==> src/rtl/frame_minmax_tracker.sv <==
// Per-frame statistics over a 4-bit sample stream: max, min, and rise/fall counts
// between consecutive samples. Each frame result is handed off through a valid/ready hold stage.

module comparator_4bit (
  input  logic [3:0] a,
  input  logic [3:0] b,
  output logic       a_gt_b,
  output logic       a_lt_b,
  output logic       a_eq_b
);
  assign a_gt_b = (a > b);
  assign a_lt_b = (a < b);
  assign a_eq_b = (a == b);
endmodule

module frame_minmax_tracker #(
  parameter  int DATA_W    = 4,
  parameter  int FRAME_LEN = 8,
  localparam int CNT_W     = $clog2(FRAME_LEN + 1)
) (
  input  logic              clk,
  input  logic              rst_n,
  input  logic              clear,
  input  logic              in_valid,
  output logic              in_ready,
  input  logic [DATA_W-1:0] in_data,
  output logic              out_valid,
  input  logic              out_ready,
  output logic [DATA_W-1:0] out_max,
  output logic [DATA_W-1:0] out_min,
  output logic [CNT_W-1:0]  out_rise,
  output logic [CNT_W-1:0]  out_fall
);

  typedef enum logic [1:0] {IDLE, ACCUM, HOLD} state_t;

  localparam logic [CNT_W-1:0] LAST_IDX = CNT_W'(FRAME_LEN);

  state_t            state_q, state_d;
  logic [DATA_W-1:0] max_q, max_d;
  logic [DATA_W-1:0] min_q, min_d;
  logic [DATA_W-1:0] prev_q, prev_d;
  logic [CNT_W-1:0]  rise_q, rise_d;
  logic [CNT_W-1:0]  fall_q, fall_d;
  logic [CNT_W-1:0]  idx_q, idx_d;
  logic              out_valid_q, out_valid_d;
  logic [DATA_W-1:0] out_max_q, out_max_d;
  logic [DATA_W-1:0] out_min_q, out_min_d;
  logic [CNT_W-1:0]  out_rise_q, out_rise_d;
  logic [CNT_W-1:0]  out_fall_q, out_fall_d;

  logic              accept;
  logic              xfer;
  logic [DATA_W-1:0] acc_max, acc_min;
  logic [CNT_W-1:0]  acc_rise, acc_fall, acc_idx;

  // Comparator lanes: 0 = running max, 1 = running min, 2 = previous sample
  logic [DATA_W-1:0] cmp_ref [3];
  logic [2:0]        cmp_gt, cmp_lt, cmp_eq;
  logic              unused_cmp;

  assign cmp_ref[0] = max_q;
  assign cmp_ref[1] = min_q;
  assign cmp_ref[2] = prev_q;

  genvar gi;
  generate
    for (gi = 0; gi < 3; gi++) begin : g_cmp
      comparator_4bit u_cmp (
        .a      (in_data),
        .b      (cmp_ref[gi]),
        .a_gt_b (cmp_gt[gi]),
        .a_lt_b (cmp_lt[gi]),
        .a_eq_b (cmp_eq[gi])
      );
    end
  endgenerate

  // Equality carries no update; only the directional flags drive the datapath.
  assign unused_cmp = ^{cmp_eq, cmp_lt[0], cmp_gt[1]};

  assign accept   = in_valid & in_ready;
  assign xfer     = out_valid_q & out_ready;
  assign in_ready = (state_q != HOLD);

  assign acc_max  = cmp_gt[0] ? in_data : max_q;
  assign acc_min  = cmp_lt[1] ? in_data : min_q;
  assign acc_rise = rise_q + CNT_W'(cmp_gt[2]);
  assign acc_fall = fall_q + CNT_W'(cmp_lt[2]);
  assign acc_idx  = idx_q + CNT_W'(1);

  always_comb begin
    state_d     = state_q;
    max_d       = max_q;
    min_d       = min_q;
    prev_d      = prev_q;
    rise_d      = rise_q;
    fall_d      = fall_q;
    idx_d       = idx_q;
    out_valid_d = out_valid_q;
    out_max_d   = out_max_q;
    out_min_d   = out_min_q;
    out_rise_d  = out_rise_q;
    out_fall_d  = out_fall_q;

    if (clear) begin
      state_d     = IDLE;
      out_valid_d = 1'b0;
      idx_d       = '0;
      rise_d      = '0;
      fall_d      = '0;
    end else begin
      case (state_q)
        IDLE: begin
          if (accept) begin
            max_d  = in_data;
            min_d  = in_data;
            prev_d = in_data;
            rise_d = '0;
            fall_d = '0;
            idx_d  = CNT_W'(1);
            if (FRAME_LEN == 1) begin
              state_d     = HOLD;
              out_valid_d = 1'b1;
              out_max_d   = in_data;
              out_min_d   = in_data;
              out_rise_d  = '0;
              out_fall_d  = '0;
            end else begin
              state_d = ACCUM;
            end
          end
        end
        ACCUM: begin
          if (accept) begin
            max_d  = acc_max;
            min_d  = acc_min;
            prev_d = in_data;
            rise_d = acc_rise;
            fall_d = acc_fall;
            idx_d  = acc_idx;
            // Publish the updated statistics on the same edge that takes the last sample
            if (acc_idx == LAST_IDX) begin
              state_d     = HOLD;
              out_valid_d = 1'b1;
              out_max_d   = acc_max;
              out_min_d   = acc_min;
              out_rise_d  = acc_rise;
              out_fall_d  = acc_fall;
            end
          end
        end
        HOLD: begin
          if (xfer) begin
            state_d     = IDLE;
            out_valid_d = 1'b0;
          end
        end
        default: state_d = IDLE;
      endcase
    end
  end

  always_ff @(posedge clk or negedge rst_n) begin
    if (!rst_n) begin
      state_q     <= IDLE;
      max_q       <= '0;
      min_q       <= '0;
      prev_q      <= '0;
      rise_q      <= '0;
      fall_q      <= '0;
      idx_q       <= '0;
      out_valid_q <= 1'b0;
      out_max_q   <= '0;
      out_min_q   <= '0;
      out_rise_q  <= '0;
      out_fall_q  <= '0;
    end else begin
      state_q     <= state_d;
      max_q       <= max_d;
      min_q       <= min_d;
      prev_q      <= prev_d;
      rise_q      <= rise_d;
      fall_q      <= fall_d;
      idx_q       <= idx_d;
      out_valid_q <= out_valid_d;
      out_max_q   <= out_max_d;
      out_min_q   <= out_min_d;
      out_rise_q  <= out_rise_d;
      out_fall_q  <= out_fall_d;
    end
  end

  assign out_valid = out_valid_q;
  assign out_max   = out_max_q;
  assign out_min   = out_min_q;
  assign out_rise  = out_rise_q;
  assign out_fall  = out_fall_q;

endmodule

==> config.mk <==
export PLATFORM = ihp-sg13g2
export DESIGN_NAME = frame_minmax_tracker
export DESIGN_NICKNAME = d
export VERILOG_FILES = /design/src/rtl/frame_minmax_tracker.sv
export SDC_FILE = /design/constraint.sdc
export NUM_CORES = 1
export LEC_CHECK = 0
export CORE_ASPECT_RATIO = 0.75
export CORE_MARGIN = 20
export CORE_UTILIZATION = 55
export DETAILED_ROUTE_END_ITERATION = 10
export DONT_BUFFER_PORTS = 1
export HOLD_SLACK_MARGIN = 0.12
export PLACE_DENSITY_LB_ADDON = 0.25
export REMOVE_ABC_BUFFERS = 1
export SLEW_MARGIN = 20
export SYNTH_ARGS = -nofsm -noshare
export SYNTH_HDL_FRONTEND = slang
export SYNTH_SLANG_ARGS = --single-unit
==> constraint.sdc <==
create_clock -name clk -period 1.3 [get_ports clk]
set_input_delay 0.195 -clock clk [delete_from_list [all_inputs] [get_ports clk]]
set_output_delay 0.195 -clock clk [all_outputs]
set_load 0.03 [all_outputs]
==> ihp-sg13g2_excerpts/config.mk <==
# From ihp-sg13g2/config.mk (excerpt)
# A value set with ?= is a default, which the design's own settings replace.
export DONT_USE_CELLS += \
sg13g2_lgcp_1 \
sg13g2_sighold \
sg13g2_slgcp_1 \
sg13g2_dfrbp_2
export MIN_ROUTING_LAYER    ?= Metal2
export MAX_ROUTING_LAYER    ?= Metal5
==> ihp-sg13g2_excerpts/tech.lef <==
# From ihp-sg13g2/lef/sg13g2_tech.lef (excerpt)
LAYER Metal1
  TYPE ROUTING ;
  DIRECTION HORIZONTAL ;
  PITCH 0.42 ;
  WIDTH 0.16 ;
END Metal1
LAYER Metal2
  TYPE ROUTING ;
  DIRECTION VERTICAL ;
  PITCH 0.48 ;
  WIDTH 0.20 ;
END Metal2
LAYER Metal3
  TYPE ROUTING ;
  DIRECTION HORIZONTAL ;
  PITCH 0.42 ;
  WIDTH 0.20 ;
END Metal3
LAYER Metal4
  TYPE ROUTING ;
  DIRECTION VERTICAL ;
  PITCH 0.48 ;
  WIDTH 0.20 ;
END Metal4
LAYER Metal5
  TYPE ROUTING ;
  DIRECTION HORIZONTAL ;
  PITCH 0.42 ;
  WIDTH 0.20 ;
END Metal5
# From ihp-sg13g2/lef/sg13g2_stdcell.lef (excerpt)
SITE CoreSite
  CLASS CORE ;
  SIZE 0.48 BY 3.78 ;
END CoreSite
==> ihp-sg13g2_excerpts/setRC.tcl <==
# From ihp-sg13g2/setRC.tcl (excerpt)
# Resistance in kohm and capacitance in pF, per um of wire. Final timing uses extracted values instead.
set_layer_rc -layer Metal2 -resistance 2.53519E-03 -capacitance 1.69121E-04
set_layer_rc -layer Metal3 -resistance 1.54329E-03 -capacitance 1.82832E-04
set_layer_rc -layer Metal4 -resistance 6.31424E-04 -capacitance 1.66454E-04
set_layer_rc -layer Metal5 -resistance 6.84051E-04 -capacitance 8.57431E-05
set_wire_rc -signal -resistance 2.07259E-03 -capacitance 1.73072E-04
set_wire_rc -clock -resistance 2.48603E-03 -capacitance 1.44812E-04
==> ihp-sg13g2_excerpts/cells.lib <==
/* Excerpt of the cell library that the flow read, with its values unchanged. Cells: for some kinds
   of gate, the type with the most total area after synthesis (run 1). Some cells of the worst setup
   path after layout (run 1) are included. Some of that path's arcs have their delay table, with
   only the index points near the path's slews and loads. Of an arc's conditions, only those that
   set its delay on the path are kept. Further tables are examples, with their first few index
   points only. Everything else is left out. */
/* ihp-sg13g2/lib/sg13g2_stdcell_typ_1p20V_25C.lib */
library (sg13g2_stdcell_typ_1p20V_25C) {
  delay_model : table_lookup;
  capacitive_load_unit (1,pf);
  leakage_power_unit : "1pW";
  time_unit : "1ns";
  voltage_unit : "1V";
  nom_temperature : 25;
  nom_voltage : 1.2;
  operating_conditions (sg13g2_stdcell_typ_1p20V_25C) {
    process : 1;
    temperature : 25;
    voltage : 1.2;
  }
  lu_table_template (TIMING_DELAY_7x7ds1) {
    variable_1 : input_net_transition;
    variable_2 : total_output_net_capacitance;
  }
  power_lut_template (passive_POWER_7x1ds1) {
    variable_1 : input_transition_time;
  }
  cell (sg13g2_a21o_1) {
    area : 12.7008;
    cell_leakage_power : 158.296;
    pin (X) {
      direction : "output";
      function : "((A1*A2)+B1)";
    }
    pin (A1) {
      direction : "input";
      capacitance : 0.00271758;
    }
    pin (A2) {
      direction : "input";
      capacitance : 0.00280734;
    }
    pin (B1) {
      direction : "input";
      capacitance : 0.00263163;
    }
  }
  cell (sg13g2_and4_1) {
    area : 14.5152;
    pin (X) {
      direction : "output";
      function : "(A*B*C*D)";
      timing () {
        related_pin : "D";
        timing_sense : positive_unate;
        timing_type : combinational;
        cell_rise (TIMING_DELAY_7x7ds1) {
          index_1 ("0.0186, 0.0966, 0.174");
          index_2 ("0.001, 0.0234");
          values ( \
            "0.139669, 0.222515", \
            "0.167619, 0.250848", \
            "0.188147, 0.272422" \
          );
        }
      }
    }
    pin (A) {
      direction : "input";
      capacitance : 0.00236977;
    }
    pin (B) {
      direction : "input";
      capacitance : 0.00249579;
    }
    pin (C) {
      direction : "input";
      capacitance : 0.00249119;
    }
    pin (D) {
      direction : "input";
      capacitance : 0.00249915;
    }
  }
  cell (sg13g2_dfrbpq_1) {
    area : 48.9888;
    cell_leakage_power : 510.516;
    pin (Q) {
      direction : "output";
      function : "IQ";
      timing () {
        related_pin : "CLK";
        timing_sense : non_unate;
        timing_type : rising_edge;
        cell_rise (TIMING_DELAY_7x7ds1) {
          index_1 ("0.0186, 0.0966");
          index_2 ("0.001, 0.0234, 0.039");
          values ( \
            "0.156312, 0.221556, 0.264872", \
            "0.193883, 0.259702, 0.303134" \
          );
        }
      }
    }
    pin (CLK) {
      direction : "input";
      capacitance : 0.00276968;
      internal_power () {
        rise_power (passive_POWER_7x1ds1) {
          index_1 ("0.0186, 0.0966, 0.174");
          values ( \
            "0.0110468, 0.0106605, 0.0106869" \
          );
        }
      }
    }
    pin (D) {
      direction : "input";
      capacitance : 0.00141962;
    }
    pin (RESET_B) {
      direction : "input";
      capacitance : 0.00508666;
    }
    ff (IQ,IQN) {
      clear : "RESET_B'";
      clocked_on : "CLK";
      next_state : "D";
    }
  }
  cell (sg13g2_mux2_1) {
    area : 18.144;
    cell_leakage_power : 246.339;
    pin (X) {
      direction : "output";
      function : "(!S*A0)+(S*A1)";
    }
    pin (A0) {
      direction : "input";
      capacitance : 0.00278055;
    }
    pin (A1) {
      direction : "input";
      capacitance : 0.00288461;
    }
    pin (S) {
      direction : "input";
      capacitance : 0.00505031;
    }
  }
  cell (sg13g2_nand2_1) {
    area : 7.2576;
    cell_leakage_power : 81.2456;
    pin (Y) {
      direction : "output";
      function : "!(A*B)";
    }
    pin (A) {
      direction : "input";
      capacitance : 0.00288593;
    }
    pin (B) {
      direction : "input";
      capacitance : 0.00297812;
    }
  }
  cell (sg13g2_o21ai_1) {
    area : 9.072;
    cell_leakage_power : 126.64;
    pin (Y) {
      direction : "output";
      function : "!((A1+A2)*B1)";
      timing () {
        related_pin : "A2";
        timing_sense : negative_unate;
        timing_type : combinational;
        cell_rise (TIMING_DELAY_7x7ds1) {
          index_1 ("0.0186, 0.0966, 0.174");
          index_2 ("0.001, 0.0234, 0.039");
          values ( \
            "0.0584838, 0.216364, 0.323736", \
            "0.0878974, 0.251992, 0.359716", \
            "0.108542, 0.286795, 0.394957" \
          );
        }
      }
      timing () {
        related_pin : "B1";
        timing_sense : negative_unate;
        timing_type : combinational;
        when : "(!A1 * A2)";
        cell_fall (TIMING_DELAY_7x7ds1) {
          index_1 ("0.0186, 0.0966");
          index_2 ("0.001, 0.0234");
          values ( \
            "0.0305325, 0.125421", \
            "0.0513187, 0.164905" \
          );
        }
      }
    }
    pin (A1) {
      direction : "input";
      capacitance : 0.00337155;
    }
    pin (A2) {
      direction : "input";
      capacitance : 0.0033406;
    }
    pin (B1) {
      direction : "input";
      capacitance : 0.00320963;
    }
  }
  cell (sg13g2_or4_1) {
    area : 14.5152;
    pin (X) {
      direction : "output";
      function : "(A+B+C+D)";
      timing () {
        related_pin : "B";
        timing_sense : positive_unate;
        timing_type : combinational;
        cell_rise (TIMING_DELAY_7x7ds1) {
          index_1 ("0.0186, 0.0966, 0.174");
          index_2 ("0.001, 0.0234");
          values ( \
            "0.0667696, 0.135036", \
            "0.108124, 0.176745", \
            "0.13646, 0.206272" \
          );
        }
      }
    }
    pin (A) {
      direction : "input";
      capacitance : 0.00258785;
    }
    pin (B) {
      direction : "input";
      capacitance : 0.00249715;
    }
    pin (C) {
      direction : "input";
      capacitance : 0.00246439;
    }
    pin (D) {
      direction : "input";
      capacitance : 0.00238229;
    }
  }
  cell (sg13g2_xor2_1) {
    area : 14.5152;
    pin (X) {
      direction : "output";
      function : "(A^B)";
      timing () {
        related_pin : "B";
        timing_sense : positive_unate;
        timing_type : combinational;
        when : "!A";
        cell_rise (TIMING_DELAY_7x7ds1) {
          index_1 ("0.0186, 0.0966");
          index_2 ("0.001, 0.0234, 0.039");
          values ( \
            "0.0748588, 0.203347, 0.292217", \
            "0.106176, 0.236836, 0.326459" \
          );
        }
      }
    }
    pin (A) {
      direction : "input";
      capacitance : 0.00574527;
    }
    pin (B) {
      direction : "input";
      capacitance : 0.00513561;
    }
  }
}
== After elaboration in Yosys (flattened, before gate mapping) ==
Index checks and enable logic that the tools add are counted.
Word-level totals
  bits in registers: 43
  input bits: 9
  output and inout port bits: 18
Cells by class
  $add $sub $neg: 3
  magnitude comparators: 4
  equal/unequal tests: 10
  mux-type cells: 29
  bitwise gates (word level): 3
  reduce and logical (&&, ||, !) cells: 11
Operator list (count)
  4-bit two-way mux: 13
  4-bit case mux with 2 select lines: 5
  4-bit AND reduction: 4
  3-bit inequality test, second input constant: 4
  2-bit two-way mux: 5
  4-bit by 1-bit adder with 4-bit output: 2
  4-bit greater-than comparator: 2
  4-bit less-than comparator: 2
  2-bit inequality test, second input constant: 3
  2-bit case mux with 3 select lines: 1
  3-bit AND reduction: 2
  3-bit nonzero test: 2
  4-bit by 1-bit adder with 4-bit output, second input constant: 1
  4-bit == test, second input constant: 1
  1-bit two-way mux: 4
  1-bit AND: 2
  2-bit by 1-bit == test with 1-bit output, second input constant: 1
  2-bit == test, second input constant: 1
  2-bit logical NOT: 1
  1-bit case mux with 2 select lines: 1
  2-bit nonzero test: 1
  2-bit OR reduction: 1
  1-bit inverter: 1

== Longest topological paths before layout ==
Gate-level depths: netlist (run 1).
  depth in word-level cells: 6
  gate-level depth with buffers: 10
  mapped depth without buffers: 6

== Modules after synthesis ==
A second synthesis (run 1) with hierarchy kept.
Unflattened totals
  cell total of the unflattened synthesis: 291
  area total of the unflattened synthesis: 4653.6 um^2
By module, submodules not included
  frame_minmax_tracker: times used 1, cells each 228, area an instance 4027.6 um^2, seq. area each 2106.5 um^2
  comparator_4bit: times used 3, cells each 21, area an instance 208.7 um^2, seq. area each 0.0 um^2

== Worst setup path before layout (run 1) ==
OpenSTA, ideal clock, no wires.
  path type: input to register
  start: input port in_data[3]
  end: register min_q[0]
  library setup time: 0.123 ns
  data arrival time: 0.970 ns
  data required time: 1.177 ns
  slack: 0.207 ns
  stages on the path: 7
  path buffers: 1
  path through: buf_4 > inv_2 > o21ai_1 > o21ai_1 > nor2_1 > a21o_1 > mux2_2
On the way
  cells in the longest elaborated chain, start to end: 4
RTL lines
  start, declared: RTL line 26  | input logic [DATA_W-1:0] in_data,
  4-bit less-than comparator: RTL line 12  | assign a_lt_b = (a < b);
  4-bit two-way mux: RTL line 87  | assign acc_min = cmp_lt[1] ? in_data : min_q;
  4-bit two-way mux: RTL line 135  | if (accept) begin
  4-bit case mux with 2 select lines: RTL line 113  | case (state_q)
  end signal, assigned: RTL line 181  | min_q <= min_d;
  end, declared: RTL line 41  | logic [DATA_W-1:0] min_q, min_d;
No other way between the ends. The select of a mux whose other input is x is not followed.
A chain may end at the register's enable or synchronous reset.

== Worst setup path after layout (run 1) ==
  start: register prev_q[3]
  end: register out_rise_q[3], in the netlist out_rise[3]
On the way
  cells in the longest elaborated chain, start to end: 2
RTL lines
  start, declared: RTL line 42  | logic [DATA_W-1:0] prev_q, prev_d;
  start signal, assigned: RTL line 182  | prev_q <= prev_d;
  4-bit greater-than comparator: RTL line 11  | assign a_gt_b = (a > b);
  4-bit by 1-bit adder with 4-bit output: RTL line 88  | assign acc_rise = rise_q + CNT_W'(cmp_gt[2]);
  end signal, assigned: RTL line 189  | out_rise_q <= out_rise_d;
  end, declared: RTL line 49  | logic [CNT_W-1:0] out_rise_q, out_rise_d;
No other way between the ends.

== The excerpt's cells in the synthesized netlist (run 1) ==
Cells by type
  dfrbpq_1: count 43, total area 2106.5 um^2
  o21ai_1: count 31, total area 281.2 um^2
  a21o_1: count 19, total area 241.3 um^2
  nand2_1: count 32, total area 232.2 um^2
  mux2_1: count 9, total area 163.3 um^2
  xor2_1: count 10, total area 145.2 um^2
  and4_1: count 2, total area 29.0 um^2
  or4_1: count 1, total area 14.5 um^2
  types not in the excerpt (24): count 108, total area 1130.1 um^2
  all cells: count 255, total area 4343.4 um^2

== Cell delays on the worst setup path of the routed design (run 1) ==
Loads are pin plus wire capacitance. Wire resistance can move a delay away from a plain table lookup.
Launch
  path type: register to register
  clock arrival at the launching flip-flop: 0.2322 ns
Arc by arc
  dfrbpq_1: arc CLK to Q, edge in and out rise to rise, wire delay to the input 0.0000 ns, slew at the input 0.0469 ns, fanout 4, load capacitance 0.0178 pF, arc delay 0.2191 ns
  xor2_1: arc B to X, edge in and out rise to rise, wire delay to the input 0.0001 ns, slew at the input 0.0802 ns, fanout 3, load capacitance 0.0147 pF, arc delay 0.1792 ns
  or4_1: arc B to X, edge in and out rise to rise, wire delay to the input 0.0001 ns, slew at the input 0.1437 ns, fanout 4, load capacitance 0.0152 pF, arc delay 0.1693 ns
  and4_1: arc D to X, edge in and out rise to rise, wire delay to the input 0.0002 ns, slew at the input 0.0738 ns, fanout 1, load capacitance 0.0044 pF, arc delay 0.1720 ns
  o21ai_1: arc B1 to Y, edge in and out rise to fall, wire delay to the input 0.0000 ns, slew at the input 0.0441 ns, fanout 3, load capacitance 0.0140 pF, arc delay 0.0959 ns
  xor2_1: arc B to X, edge in and out fall to fall, wire delay to the input 0.0001 ns, slew at the input 0.1214 ns, fanout 1, load capacitance 0.0065 pF, arc delay 0.1345 ns
  o21ai_1: arc A2 to Y, edge in and out fall to rise, wire delay to the input 0.0001 ns, slew at the input 0.0816 ns, fanout 1, load capacitance 0.0043 pF, arc delay 0.1062 ns
At the end point
  data arrival time: 1.3091 ns
  data required time: 1.3970 ns
  slack: 0.0879 ns

==> results of run 1 <==
==> kinds of logic (layout without fill, tap and decap cells) <==
kind of cell,count (synthesis),count (layout),synth area share
compound gates,69,69,0.167
buf+inv,27,50,0.0643
simple gates,90,90,0.183
mux,14,14,0.0606
xor+xnor,12,12,0.0401
flops,43,43,0.485
==> power groups by stage <==
stage / sequential (mW) / clock (mW) / combinational [mW]
final: 1.91 / 0.566 / 0.320
after global routing: 1.92 / 0.630 / 0.350
after CTS: 1.91 / 0.579 / 0.292
after detailed placement: 1.94 / 0 / 0.273
after global placement: 1.93 / 0 / 0.268
after floorplan: 1.92 / 0 / 0.226
==> state kept, by name (all words and copies together) (netlist names) <==
| register | flops |
|---|---|
| idx_q | 4 |
| out_valid | 1 |
| prev_q | 4 |
| out_rise | 4 |
| out_fall | 4 |
| state_q | 2 |
| out_min | 4 |
| min_q | 4 |
| rise_q | 4 |
| out_max | 4 |
| fall_q | 4 |
| max_q | 4 |
==> final cells by class <==
cell class                      count  area (sq um)  area share
Sequential cell                    43          2110       0.461
Clock inverter                      5          27.2     0.00596
Inverter                           15          83.5      0.0183
Clock buffer                        9           131      0.0286
Timing Repair Buffer               21           259      0.0568
Multi-Input combinational cell    185          1960       0.429
==> final timing paths <==
check / endpoint / slack, ps / cells after the start
max: out_rise[3] / 90 / 6
min in group asynchronous: idx_q[2] / 180 / 1
min reg2reg: fall_q[3] / 330 / 1
max reg2reg: out_rise[3] / 90 / 6
max in group asynchronous: fall_q[1] / 1080 / 1
min: min_q[3] / 140 / 2
==> cell usage after synthesis <==
cell	count	area share
xor2_1	10	0.033
a21o_1	19	0.056
nand2_1	32	0.053
nor2_2	2	0.0050
nor4_2	1	0.0050
nor3_1	9	0.019
dfrbpq_1	43	0.48
inv_1	14	0.018
nand3_1	8	0.017
nand2b_2	1	0.0033
a22oi_1	7	0.017
nor2_1	10	0.017
and4_1	2	0.0067
mux2_2	5	0.023
and3_1	2	0.0058
nand2b_1	5	0.010
a221oi_1	2	0.0067
or2_1	1	0.0021
a21oi_2	1	0.0033
nor4_1	2	0.0050
nor2b_1	7	0.015
inv_2	1	0.0017
and2_1	6	0.013
or4_1	1	0.0033
xnor2_1	2	0.0067
mux2_1	9	0.038
buf_8	3	0.016
or4_2	1	0.0038
buf_4	8	0.027
a21oi_1	9	0.019
o21ai_1	31	0.065
buf_2	1	0.0021
==> what timing repair did <==
action,CTS,global route
setup endpoints to repair,0,5
hold endpoints to repair,62,43
gates resized for setup,0,1
hold buffers,7,1
==> stage by stage <==
step                setup TNS, ps  total power, mW
finish                          0             2.80
CTS                             0             2.78
floorplan                    -506             2.15
global placement                0             2.20
global route                    0             2.90
detailed placement              0             2.21
==> worst max-delay path, cell delays in order, from the launching register on <==
cell,delay [ps]
dfrbpq_1,220
xor2_1,180
or4_1,170
and4_1,170
o21ai_1,100
xor2_1,130
o21ai_1,110
==> per-layer routing <==
| metal | routed length (microns) | part of all wire | GRT usage | vias up |
|---|---|---|---|---|
| Metal1 | - | - | - | 963 |
| Metal2 | 3480 | 0.49 | 0.137 | 804 |
| Metal3 | 3610 | 0.51 | 0.111 | 10 |
| Metal4 | 55 | 0.0077 | 0 | 0 |
| Metal5 | 0 | 0 | 0 | - |
==> placed cells by master, fill, tap and decap left out, types with 5 or more instances in the layout <==
cell type / instances
buf_1: 10
a21o_1: 19
nand2_1: 31
nor2_1: 10
dfrbpq_1: 43
buf_4: 9
nand2b_1: 5
a22oi_1: 7
mux2_2: 5
xor2_1: 10
o21ai_1: 31
a21oi_1: 9
nand3_1: 8
and2_1: 6
nor2b_1: 7
mux2_1: 9
inv_1: 19
nor3_1: 9
dlygate4sd3_1: 7
==> qor.csv, run 1 <==
stage,metric,value,unit
timing,max-fanout violation count,1,
critical_path,Critical Path AT,1310,ps
route,vias per cell,6.39,
placement,placed cell area,0.00425,sq mm
die,site row count,19,
route,Detailed Routing Iterations Pass 1,6,
final_layout,fin util,0.622,
die,die area,0.0167,sq mm
critical_path,"Req. time, crit path",1400,ps
clocking,CTS sink count,43,
placement,post-place setup slack,121,ps
timing,measured slew at the worst slew-check pin,346,ps
final_layout,post-route design area,0.00457,sq mm
timing,RSZ-0062 raised after global routing,false,
placement,HPWL after DPL,4930,microns
power,Pwr Density,613,mW/mm^2
power,net switching power,0.514,mW
placement,Port Buffers,0,
final_layout,Final nets,284,
global_routing,initial antenna violation count,0,
global_routing,vias in the first global route,1831,
route,Via Count,1777,
route,Routed WL,7150,microns
clocking,H-tree levels,3,
clocking,CTS tree,done,
clocking,CTS max path bufs,2,
critical_path,Setup crit start kind,flip-flop,
global_routing,first-pass GRT wire length,11400,microns
placement,placed cells,256,
critical_path,CP Launch Point,prev_q[3],
critical_path,Critical Path Fanout Max,4,
placement,Final GP Congestion,0.487,
clocking,Worst-path clk slew,50,ps
timing,Fmax,825,MHz
global_routing,total global-route track usage,0.0613,
timing,Max Slew Vio Count,0,
critical_path,critical path type,flip-flop to flip-flop,
critical_path,Reg2Reg Launch Point,prev_q[3],
worst_hold_path,min-delay src,in_data[3],
synth,Post-Syn Area,0.00434,sq mm
final_layout,# diodes,0,
power,switching share of power,0.183,
synth,"FF+latch count, synth",43,
route,wire length per cell,25.7,microns
timing,"Hold Violations, Final",0,
die,Ports,27,
die,Initial Utilization,0.592,
critical_path,CP endpoint kind,flip-flop,
power,Cell Int Power,2.29,mW
clocking,Clock Tree Root,buf_4,
outcome,failing checks,fanout limit,
die,Die Ht,117,microns
timing,fin crit period,1210,ps
timing,Slew headroom,0.862,
timing,WHS,136,ps
outcome,status,finished with violations,
power,Seq pwr share,0.684,
final_layout,share of layout cells above drive strength 1,0.0935,
die,Tap Cells,0,
timing,setup ws final,87.9,ps
worst_hold_path,Tightest Hold Check Type,input pin to flip-flop,
die,CORE AREA,0.00734,sq mm
clocking,CTS buffer count,9,
timing,final worst-path cycle share,0.932,
synth,mean post-synth cell area,17.0,sq um
final_layout,Layout area overhead,5.18,%
route,DRT iter0 DRCs,82,
power,LEAKAGE,195,nW
clocking,postcts setup bufs,0,
synth,Syn. warnings,1,
global_routing,grt ovf,0,
clocking,Skew-Pair Late Insertion Delay,230,ps
route,DR DRC count,0,
power,combinational share of power,0.114,
synth,Synth Instances,255,
run,max-cap violations,0,
die,Die Width,143,microns
timing,Worst Skew,5.94,ps
final_layout,post-route insts no fill,278,
global_routing,largest net degree at the start of global routing,44,
timing,# setup viols final,0,
synth,sequential share of the synthesized area,0.485,
route,antenna-violating nets left,0,
final_layout,FILL cells,383,
synth,post-synthesis cell type count,32,
power,clock power share,0.202,
power,Worst VDD drop,3.48,mV
Note: power is estimated with default switching activity, not from simulation.
==> run 2: changes to the inputs <==
--- a/config.mk
+++ b/config.mk
@@ -11,6 +11,7 @@
 export DETAILED_ROUTE_END_ITERATION = 10
 export DONT_BUFFER_PORTS = 1
 export HOLD_SLACK_MARGIN = 0.12
+export MAX_ROUTING_LAYER = Metal4
 export PLACE_DENSITY_LB_ADDON = 0.25
 export REMOVE_ABC_BUFFERS = 1
 export SLEW_MARGIN = 20
==> run 2 against run 1 <==
  * The flow still finishes with violations (fanout limit)
  * First-iteration DRC count is the same
  * Flip-flop and latch count is the same
  * Global-route usage grew 2.4 points
  * Largest cell class unchanged
==> qor.csv, run 2 (synthesis results as in run 1) <==
stage,metric,value,unit,change
critical_path,worst r2r path cells,6,,unchanged
timing,Setup TNS Final,0,ps,unchanged
die,Tap Cells,0,,unchanged
critical_path,Critical Path AT,1310,ps,about the same
global_routing,grt ovf,0,,unchanged
critical_path,Worst path depth,6,,unchanged
die,die area,0.0167,sq mm,unchanged
clocking,CTS max path bufs,2,,unchanged
route,Routed WL,7140,microns,-0.18%
critical_path,critical path endpoint,out_rise[3],,
die,Die Width,143,microns,unchanged
route,wire length per cell,25.7,microns,-0.18%
critical_path,CP Launch Point,prev_q[3],,
die,Ports,27,,unchanged
critical_path,Setup crit start kind,flip-flop,,
worst_hold_path,Tightest Hold Check Type,input pin to flip-flop,,
critical_path,reg2reg end,out_rise[3],,
clocking,Worst-path clk slew,50,ps,about the same
final_layout,share of layout cells above drive strength 1,0.0935,,unchanged
placement,Final GP Congestion,0.602,,+24%
placement,HPWL after DPL,4930,microns,unchanged
timing,Max Slew Vio Count,0,,unchanged
clocking,postcts setup bufs,0,,unchanged
clocking,H-tree levels,3,,unchanged
final_layout,Layout area overhead,5.18,%,unchanged
timing,measured slew at the worst slew-check pin,334,ps,-12.8 ps
power,LEAKAGE,195,nW,unchanged
clocking,CTS sink count,43,,unchanged
critical_path,"Req. time, crit path",1400,ps,about the same
power,Worst VDD drop,3.51,mV,+1.1%
timing,Fmax,824,MHz,about the same
run,max-cap violations,0,,unchanged
die,Initial Utilization,0.592,,unchanged
critical_path,R2R Setup Slk,90,ps,about the same
clocking,CTS tree,done,,
global_routing,total global-route track usage,0.0853,,+0.0240
critical_path,critical path cell sequence,xor2_1 -> or4_1 -> and4_1 -> o21ai_1 -> xor2_1 -> o21ai_1,,
timing,# setup viols final,0,,unchanged
final_layout,# diodes,0,,unchanged
route,Detailed Routing Iterations Pass 1,4,,-2
critical_path,Bufs and invs on worst path,0,,unchanged
final_layout,Final nets,284,,unchanged
placement,Port Buffers,0,,unchanged
critical_path,critical path type,flip-flop to flip-flop,,
global_routing,largest net degree at the start of global routing,44,,unchanged
route,Via Count,1812,,+2.0%
timing,Slew headroom,0.867,,+0.00509
critical_path,Critical Path Fanout Max,4,,unchanged
route,DRT iter0 DRCs,82,,unchanged
critical_path,CP endpoint kind,flip-flop,,
route,vias per cell,6.52,,+2.0%
critical_path,Reg2Reg Launch Point,prev_q[3],,
timing,fin crit period,1210,ps,+0.926 ps
die,site row count,19,,unchanged
power,Pwr Density,614,mW/mm^2,+0.11%
timing,max-fanout violation count,1,,unchanged
timing,RSZ-0062 raised after global routing,false,,
global_routing,initial antenna violation count,0,,unchanged
clocking,Skew-Pair Late Insertion Delay,230,ps,about the same
timing,final worst-path cycle share,0.933,,about the same
global_routing,first-pass GRT wire length,11400,microns,+0.56%
outcome,status,finished with violations,,
critical_path,Slowest Stage Delay on Critical Path,220,ps,about the same
die,CORE AREA,0.00734,sq mm,unchanged
global_routing,vias in the first global route,1838,,+0.38%
route,antenna-violating nets left,0,,unchanged
critical_path,Worst path slowest cell,dfrbpq_1,,
outcome,failing checks,fanout limit,,
clocking,CTS buffer count,9,,unchanged
clocking,Clock Tree Root,buf_4,,
final_layout,fin util,0.622,,unchanged
final_layout,"commonest non-fill, non-tap cell in the layout",dfrbpq_1,,
critical_path,cell family with most CP delay,simple AND/OR/NAND/NOR gates,,
timing,"Hold Violations, Final",0,,unchanged
timing,Worst Skew,5.65,ps,-0.294 ps
power,Pwr Total,2.80,mW,+0.11%
die,Die Ht,117,microns,unchanged
final_layout,"commonest cells after routing, fill and taps aside","43 x dfrbpq_1, 31 x nand2_1, 31 x o21ai_1",,
route,DR DRC count,0,,unchanged
run 2: cell counts in the layout (fill, tap and decap cells not counted):
Identical to the previous run, type by type.
run 2: worst min path at each step:
stage          cells after the start        from  slack (ps)         end
2_1_floorplan                      1       clear         250   out_valid
3_3_place_gp                       1       clear         250  state_q[1]
3_5_place_dp                       1       clear         260    idx_q[1]
4_1_cts                            0       rst_n          70    idx_q[2]
5_1_grt                            2  in_data[3]         120    min_q[3]
6_report                           2  in_data[3]         130    min_q[3]
run 2: layout make-up:
type,count,area [sq um]
multi-input cells,185,1960
repair buffers,21,259
fillers,383,2770
clock buffers,9,131
inverters,15,83.5
clock inverters,5,27.2
flip-flops and latches,43,2110
run 2: report_power, final:
group          switching (mW)  internal [mW]
registers              0.0519           1.86
clock network           0.302          0.266
logic                   0.162          0.157
total                   0.517           2.29
run 2: routing by layer:
metal   track usage  wire (microns)
Metal3        0.110            3580
Metal4            0             128
Metal2        0.139            3430
Metal5            -               0
run 2: timing repair:
action / in CTS / in global routing
endpoints found under the hold margin: 62 / 43
gates resized for setup: 0 / 1
setup endpoints to repair: 0 / 5
hold buffers: 7 / 1
run 2: metrics by stage:
| stage | area [sq um] | hold WS, ps | setup WS [ps] | std cells |
|---|---|---|---|---|
| floorplan | 4150 | 248 | -104 | 243 |
| finish | 4570 | 135 | 87.0 | 278 |
| global placement | 4250 | 254 | 148 | 256 |
| global route | 4570 | 122 | 16.0 | 278 |
| CTS | 4520 | 68.9 | 101 | 277 |
| detailed placement | 4250 | 256 | 121 | 256 |
run 2: worst register-to-register path, delay by kind of cell, from the launching register on:
family	cells	stage delay, ps
AOI/OAI and AO/OA	2	210
xor gates and xnor gates	2	310
and+or+nand+nor	2	340
DFF	1	220
==> run 3: changes to the inputs <==
--- a/config.mk
+++ b/config.mk
@@ -5,6 +5,7 @@
 export SDC_FILE = /design/constraint.sdc
 export NUM_CORES = 1
 export LEC_CHECK = 0
+export CAP_MARGIN = 20
 export CORE_ASPECT_RATIO = 0.75
 export CORE_MARGIN = 20
 export CORE_UTILIZATION = 55
==> constraint.sdc (replaced) <==
create_clock -name clk -period 1.4 [get_ports clk]
set_input_delay 0.21 -clock clk [delete_from_list [all_inputs] [get_ports clk]]
set_output_delay 0.21 -clock clk [all_outputs]
set_load 0.03 [all_outputs]
==> run 3 against run 2 <==
  * The flow still finishes with violations (fanout limit)
  * Count of clock-buffer cells in the layout unchanged
  * Fmax shrank 1.4%
  * Sequential power is 7% lower
  * Utilization fell by 0.59 points
  * Flip-flop and latch count did not move
  * Critical path type unchanged
  * Critical endpoint is now rise_q[3]
==> qor.csv, run 3 (synthesis results as in run 1) <==
stage,metric,value,unit,change
outcome,status,finished with violations,,
outcome,failing checks,fanout limit,,
final_layout,# diodes,0,,unchanged
route,antenna-violating nets left,0,,unchanged
timing,Max Slew Vio Count,0,,unchanged
die,site row count,19,,unchanged
final_layout,post-route insts no fill,274,,-1.4%
die,Tap Cells,0,,unchanged
clocking,CTS max path bufs,2,,unchanged
clocking,H-tree levels,3,,unchanged
run,max-cap violations,0,,unchanged
timing,measured slew at the worst slew-check pin,273,ps,-61.0 ps
critical_path,CP endpoint kind,flip-flop,,
clocking,Clock Tree Root,buf_4,,
critical_path,"Req. time, crit path",1520,ps,+120 ps
final_layout,"commonest cells after routing, fill and taps aside","43 x dfrbpq_1, 32 x nand2_1, 31 x o21ai_1",,
final_layout,fin util,0.616,,-0.00593
clocking,Worst-path clk slew,50,ps,about the same
timing,final worst-path cycle share,0.879,,-0.0540
placement,placed cells,253,,-1.2%
die,Initial Utilization,0.592,,unchanged
timing,WHS,156,ps,+21.2 ps
placement,Port Buffers,0,,unchanged
die,Die Width,143,microns,unchanged
timing,setup ws final,169,ps,+82.3 ps
global_routing,first-pass GRT wire length,11200,microns,-2.2%
die,Die Ht,117,microns,unchanged
timing,max-fanout violation count,1,,unchanged
clocking,post-CTS sizing,0,,unchanged
route,DR DRC count,0,,unchanged
timing,Worst Skew,6.31,ps,+0.658 ps
clocking,Skew-Pair Late Insertion Delay,230,ps,about the same
final_layout,share of layout cells above drive strength 1,0.0876,,-0.00593
final_layout,Layout area overhead,4.18,%,
power,switching share of power,0.183,,-0.00142
power,clock power share,0.203,,about the same
final_layout,"commonest non-fill, non-tap cell in the layout",dfrbpq_1,,
global_routing,vias in the first global route,1887,,+2.7%
timing,RSZ-0062 raised after global routing,false,,
route,Detailed Routing Iterations Pass 1,4,,unchanged
power,Pwr Density,573,mW/mm^2,-6.6%
critical_path,Worst path slowest cell,dfrbpq_1,,
critical_path,critical path endpoint,rise_q[3],,
clocking,CTS sink count,43,,unchanged
global_routing,total global-route track usage,0.0830,,-0.00227
final_layout,Final nets,280,,-1.4%
clocking,CTS tree,done,,
power,Pwr Total,2.59,mW,-7.4%
timing,"Hold Violations, Final",0,,unchanged
timing,Slew headroom,0.891,,+0.0243
power,combinational share of power,0.112,,-0.002
global_routing,initial antenna violation count,0,,unchanged
critical_path,CP Launch Point,prev_q[3],,
critical_path,Slowest Stage Delay on Critical Path,220,ps,about the same
route,wire length per cell,25.4,microns,-1.3%
critical_path,Setup crit start kind,flip-flop,,
clocking,CTS buffer count,9,,unchanged
die,Ports,27,,unchanged
power,Cell Int Power,2.12,mW,-7.3%
placement,post-place setup slack,201,ps,+80.3 ps
route,DRT iter0 DRCs,61,,-26%
placement,Final GP Congestion,0.603,,+0.13%
critical_path,Critical Path AT,1350,ps,+40 ps
worst_hold_path,Tightest Hold Check Type,input pin to flip-flop,,
route,Via Count,1823,,+0.61%
timing,fin crit period,1230,ps,+17.7 ps
critical_path,R2R Setup Slk,170,ps,+80 ps
power,net switching power,0.475,mW,-8.2%
global_routing,grt ovf,0,,unchanged
critical_path,worst r2r path cells,6,,unchanged
critical_path,reg2reg end,rise_q[3],,
route,Routed WL,6950,microns,-2.7%
global_routing,largest net degree at the start of global routing,44,,unchanged
power,LEAKAGE,200,nW,+2.6%
die,die area,0.0167,sq mm,unchanged
power,Seq pwr share,0.685,,+0.002
critical_path,critical path type,flip-flop to flip-flop,,
die,CORE AREA,0.00734,sq mm,unchanged
timing,Fmax,813,MHz,-1.4%
placement,HPWL after DPL,4830,microns,-2.0%
critical_path,critical path cell sequence,xor2_1 -> or4_1 -> and4_1 -> o21ai_1 -> a21o_1 -> a21o_1,,
route,vias per cell,6.65,,+2.1%
timing,# setup viols final,0,,unchanged
power,Worst VDD drop,3.73,mV,+6.1%
critical_path,Reg2Reg Launch Point,prev_q[3],,
critical_path,"most used cell, CP",a21o_1,,
critical_path,Critical Path Fanout Max,4,,unchanged
## run 3: cell types whose count changed in the layout (fill, tap and decap cells not counted)
cell	change
buf_1	-2
buf_2	-1
dlygate4sd3_1	-1
nand2_1	+1
nand2_2	-1
## run 3: how the worst min path moves through the flow
stage | startpoint | to | slack [ps] | cells past startpoint
floorplan | clear | out_valid | 260 | 1
global placement | clear | out_valid | 270 | 1
detailed placement | clear | out_valid | 270 | 1
CTS | rst_n | idx_q[2] | 80 | 0
global route | in_data[3] | min_q[3] | 140 | 2
finish | out_ready | state_q[1] | 160 | 3
## run 3: timing repair
item | 4_1_cts | 5_1_grt
setup buffers | 0 | 0
hold buffers | 6 | 1
endpoints found under the hold margin | 62 | 43
## run 3: layer usage
layer / vias to the layer above / wire, microns / track usage
Metal2: 826 / 3290 / 0.131
Metal1: 954 / - / -
Metal3: 43 / 3500 / 0.111
Metal4: 0 / 156 / 0
Metal5: - / 0 / -
## run 3: area by class of cell
type                    instances  area [sq um]
flip-flops and latches         43          2110
multi-input cells             185          1960
inverters                      15          83.5
fillers                       376          2820
repair buffers                 17           220
clock buffers                   9           131
clock inverters                 5          27.2
## run 3: power by group through the flow
stage	Clock (mW)	Sequential (mW)	Combinational, mW
after global routing	0.590	1.78	0.318
after global placement	0	1.79	0.245
final	0.528	1.78	0.290
after detailed placement	0	1.80	0.248
after floorplan	0	1.79	0.210
after CTS	0.543	1.78	0.266
## run 3: metrics by stage
step	setup TNS, ps	area [sq um]
after global placement	0	4220
after detailed placement	0	4220
final	0	4530
after CTS	0	4480
after floorplan	-3.78	4150
after global routing	0	4530
## run 3: critical path: cells and delay by family, from the launching register on
kind	cells	cell delay (ps)
xor+xnor	1	180
flops	1	220
simple gates	2	340
compound gates	3	380
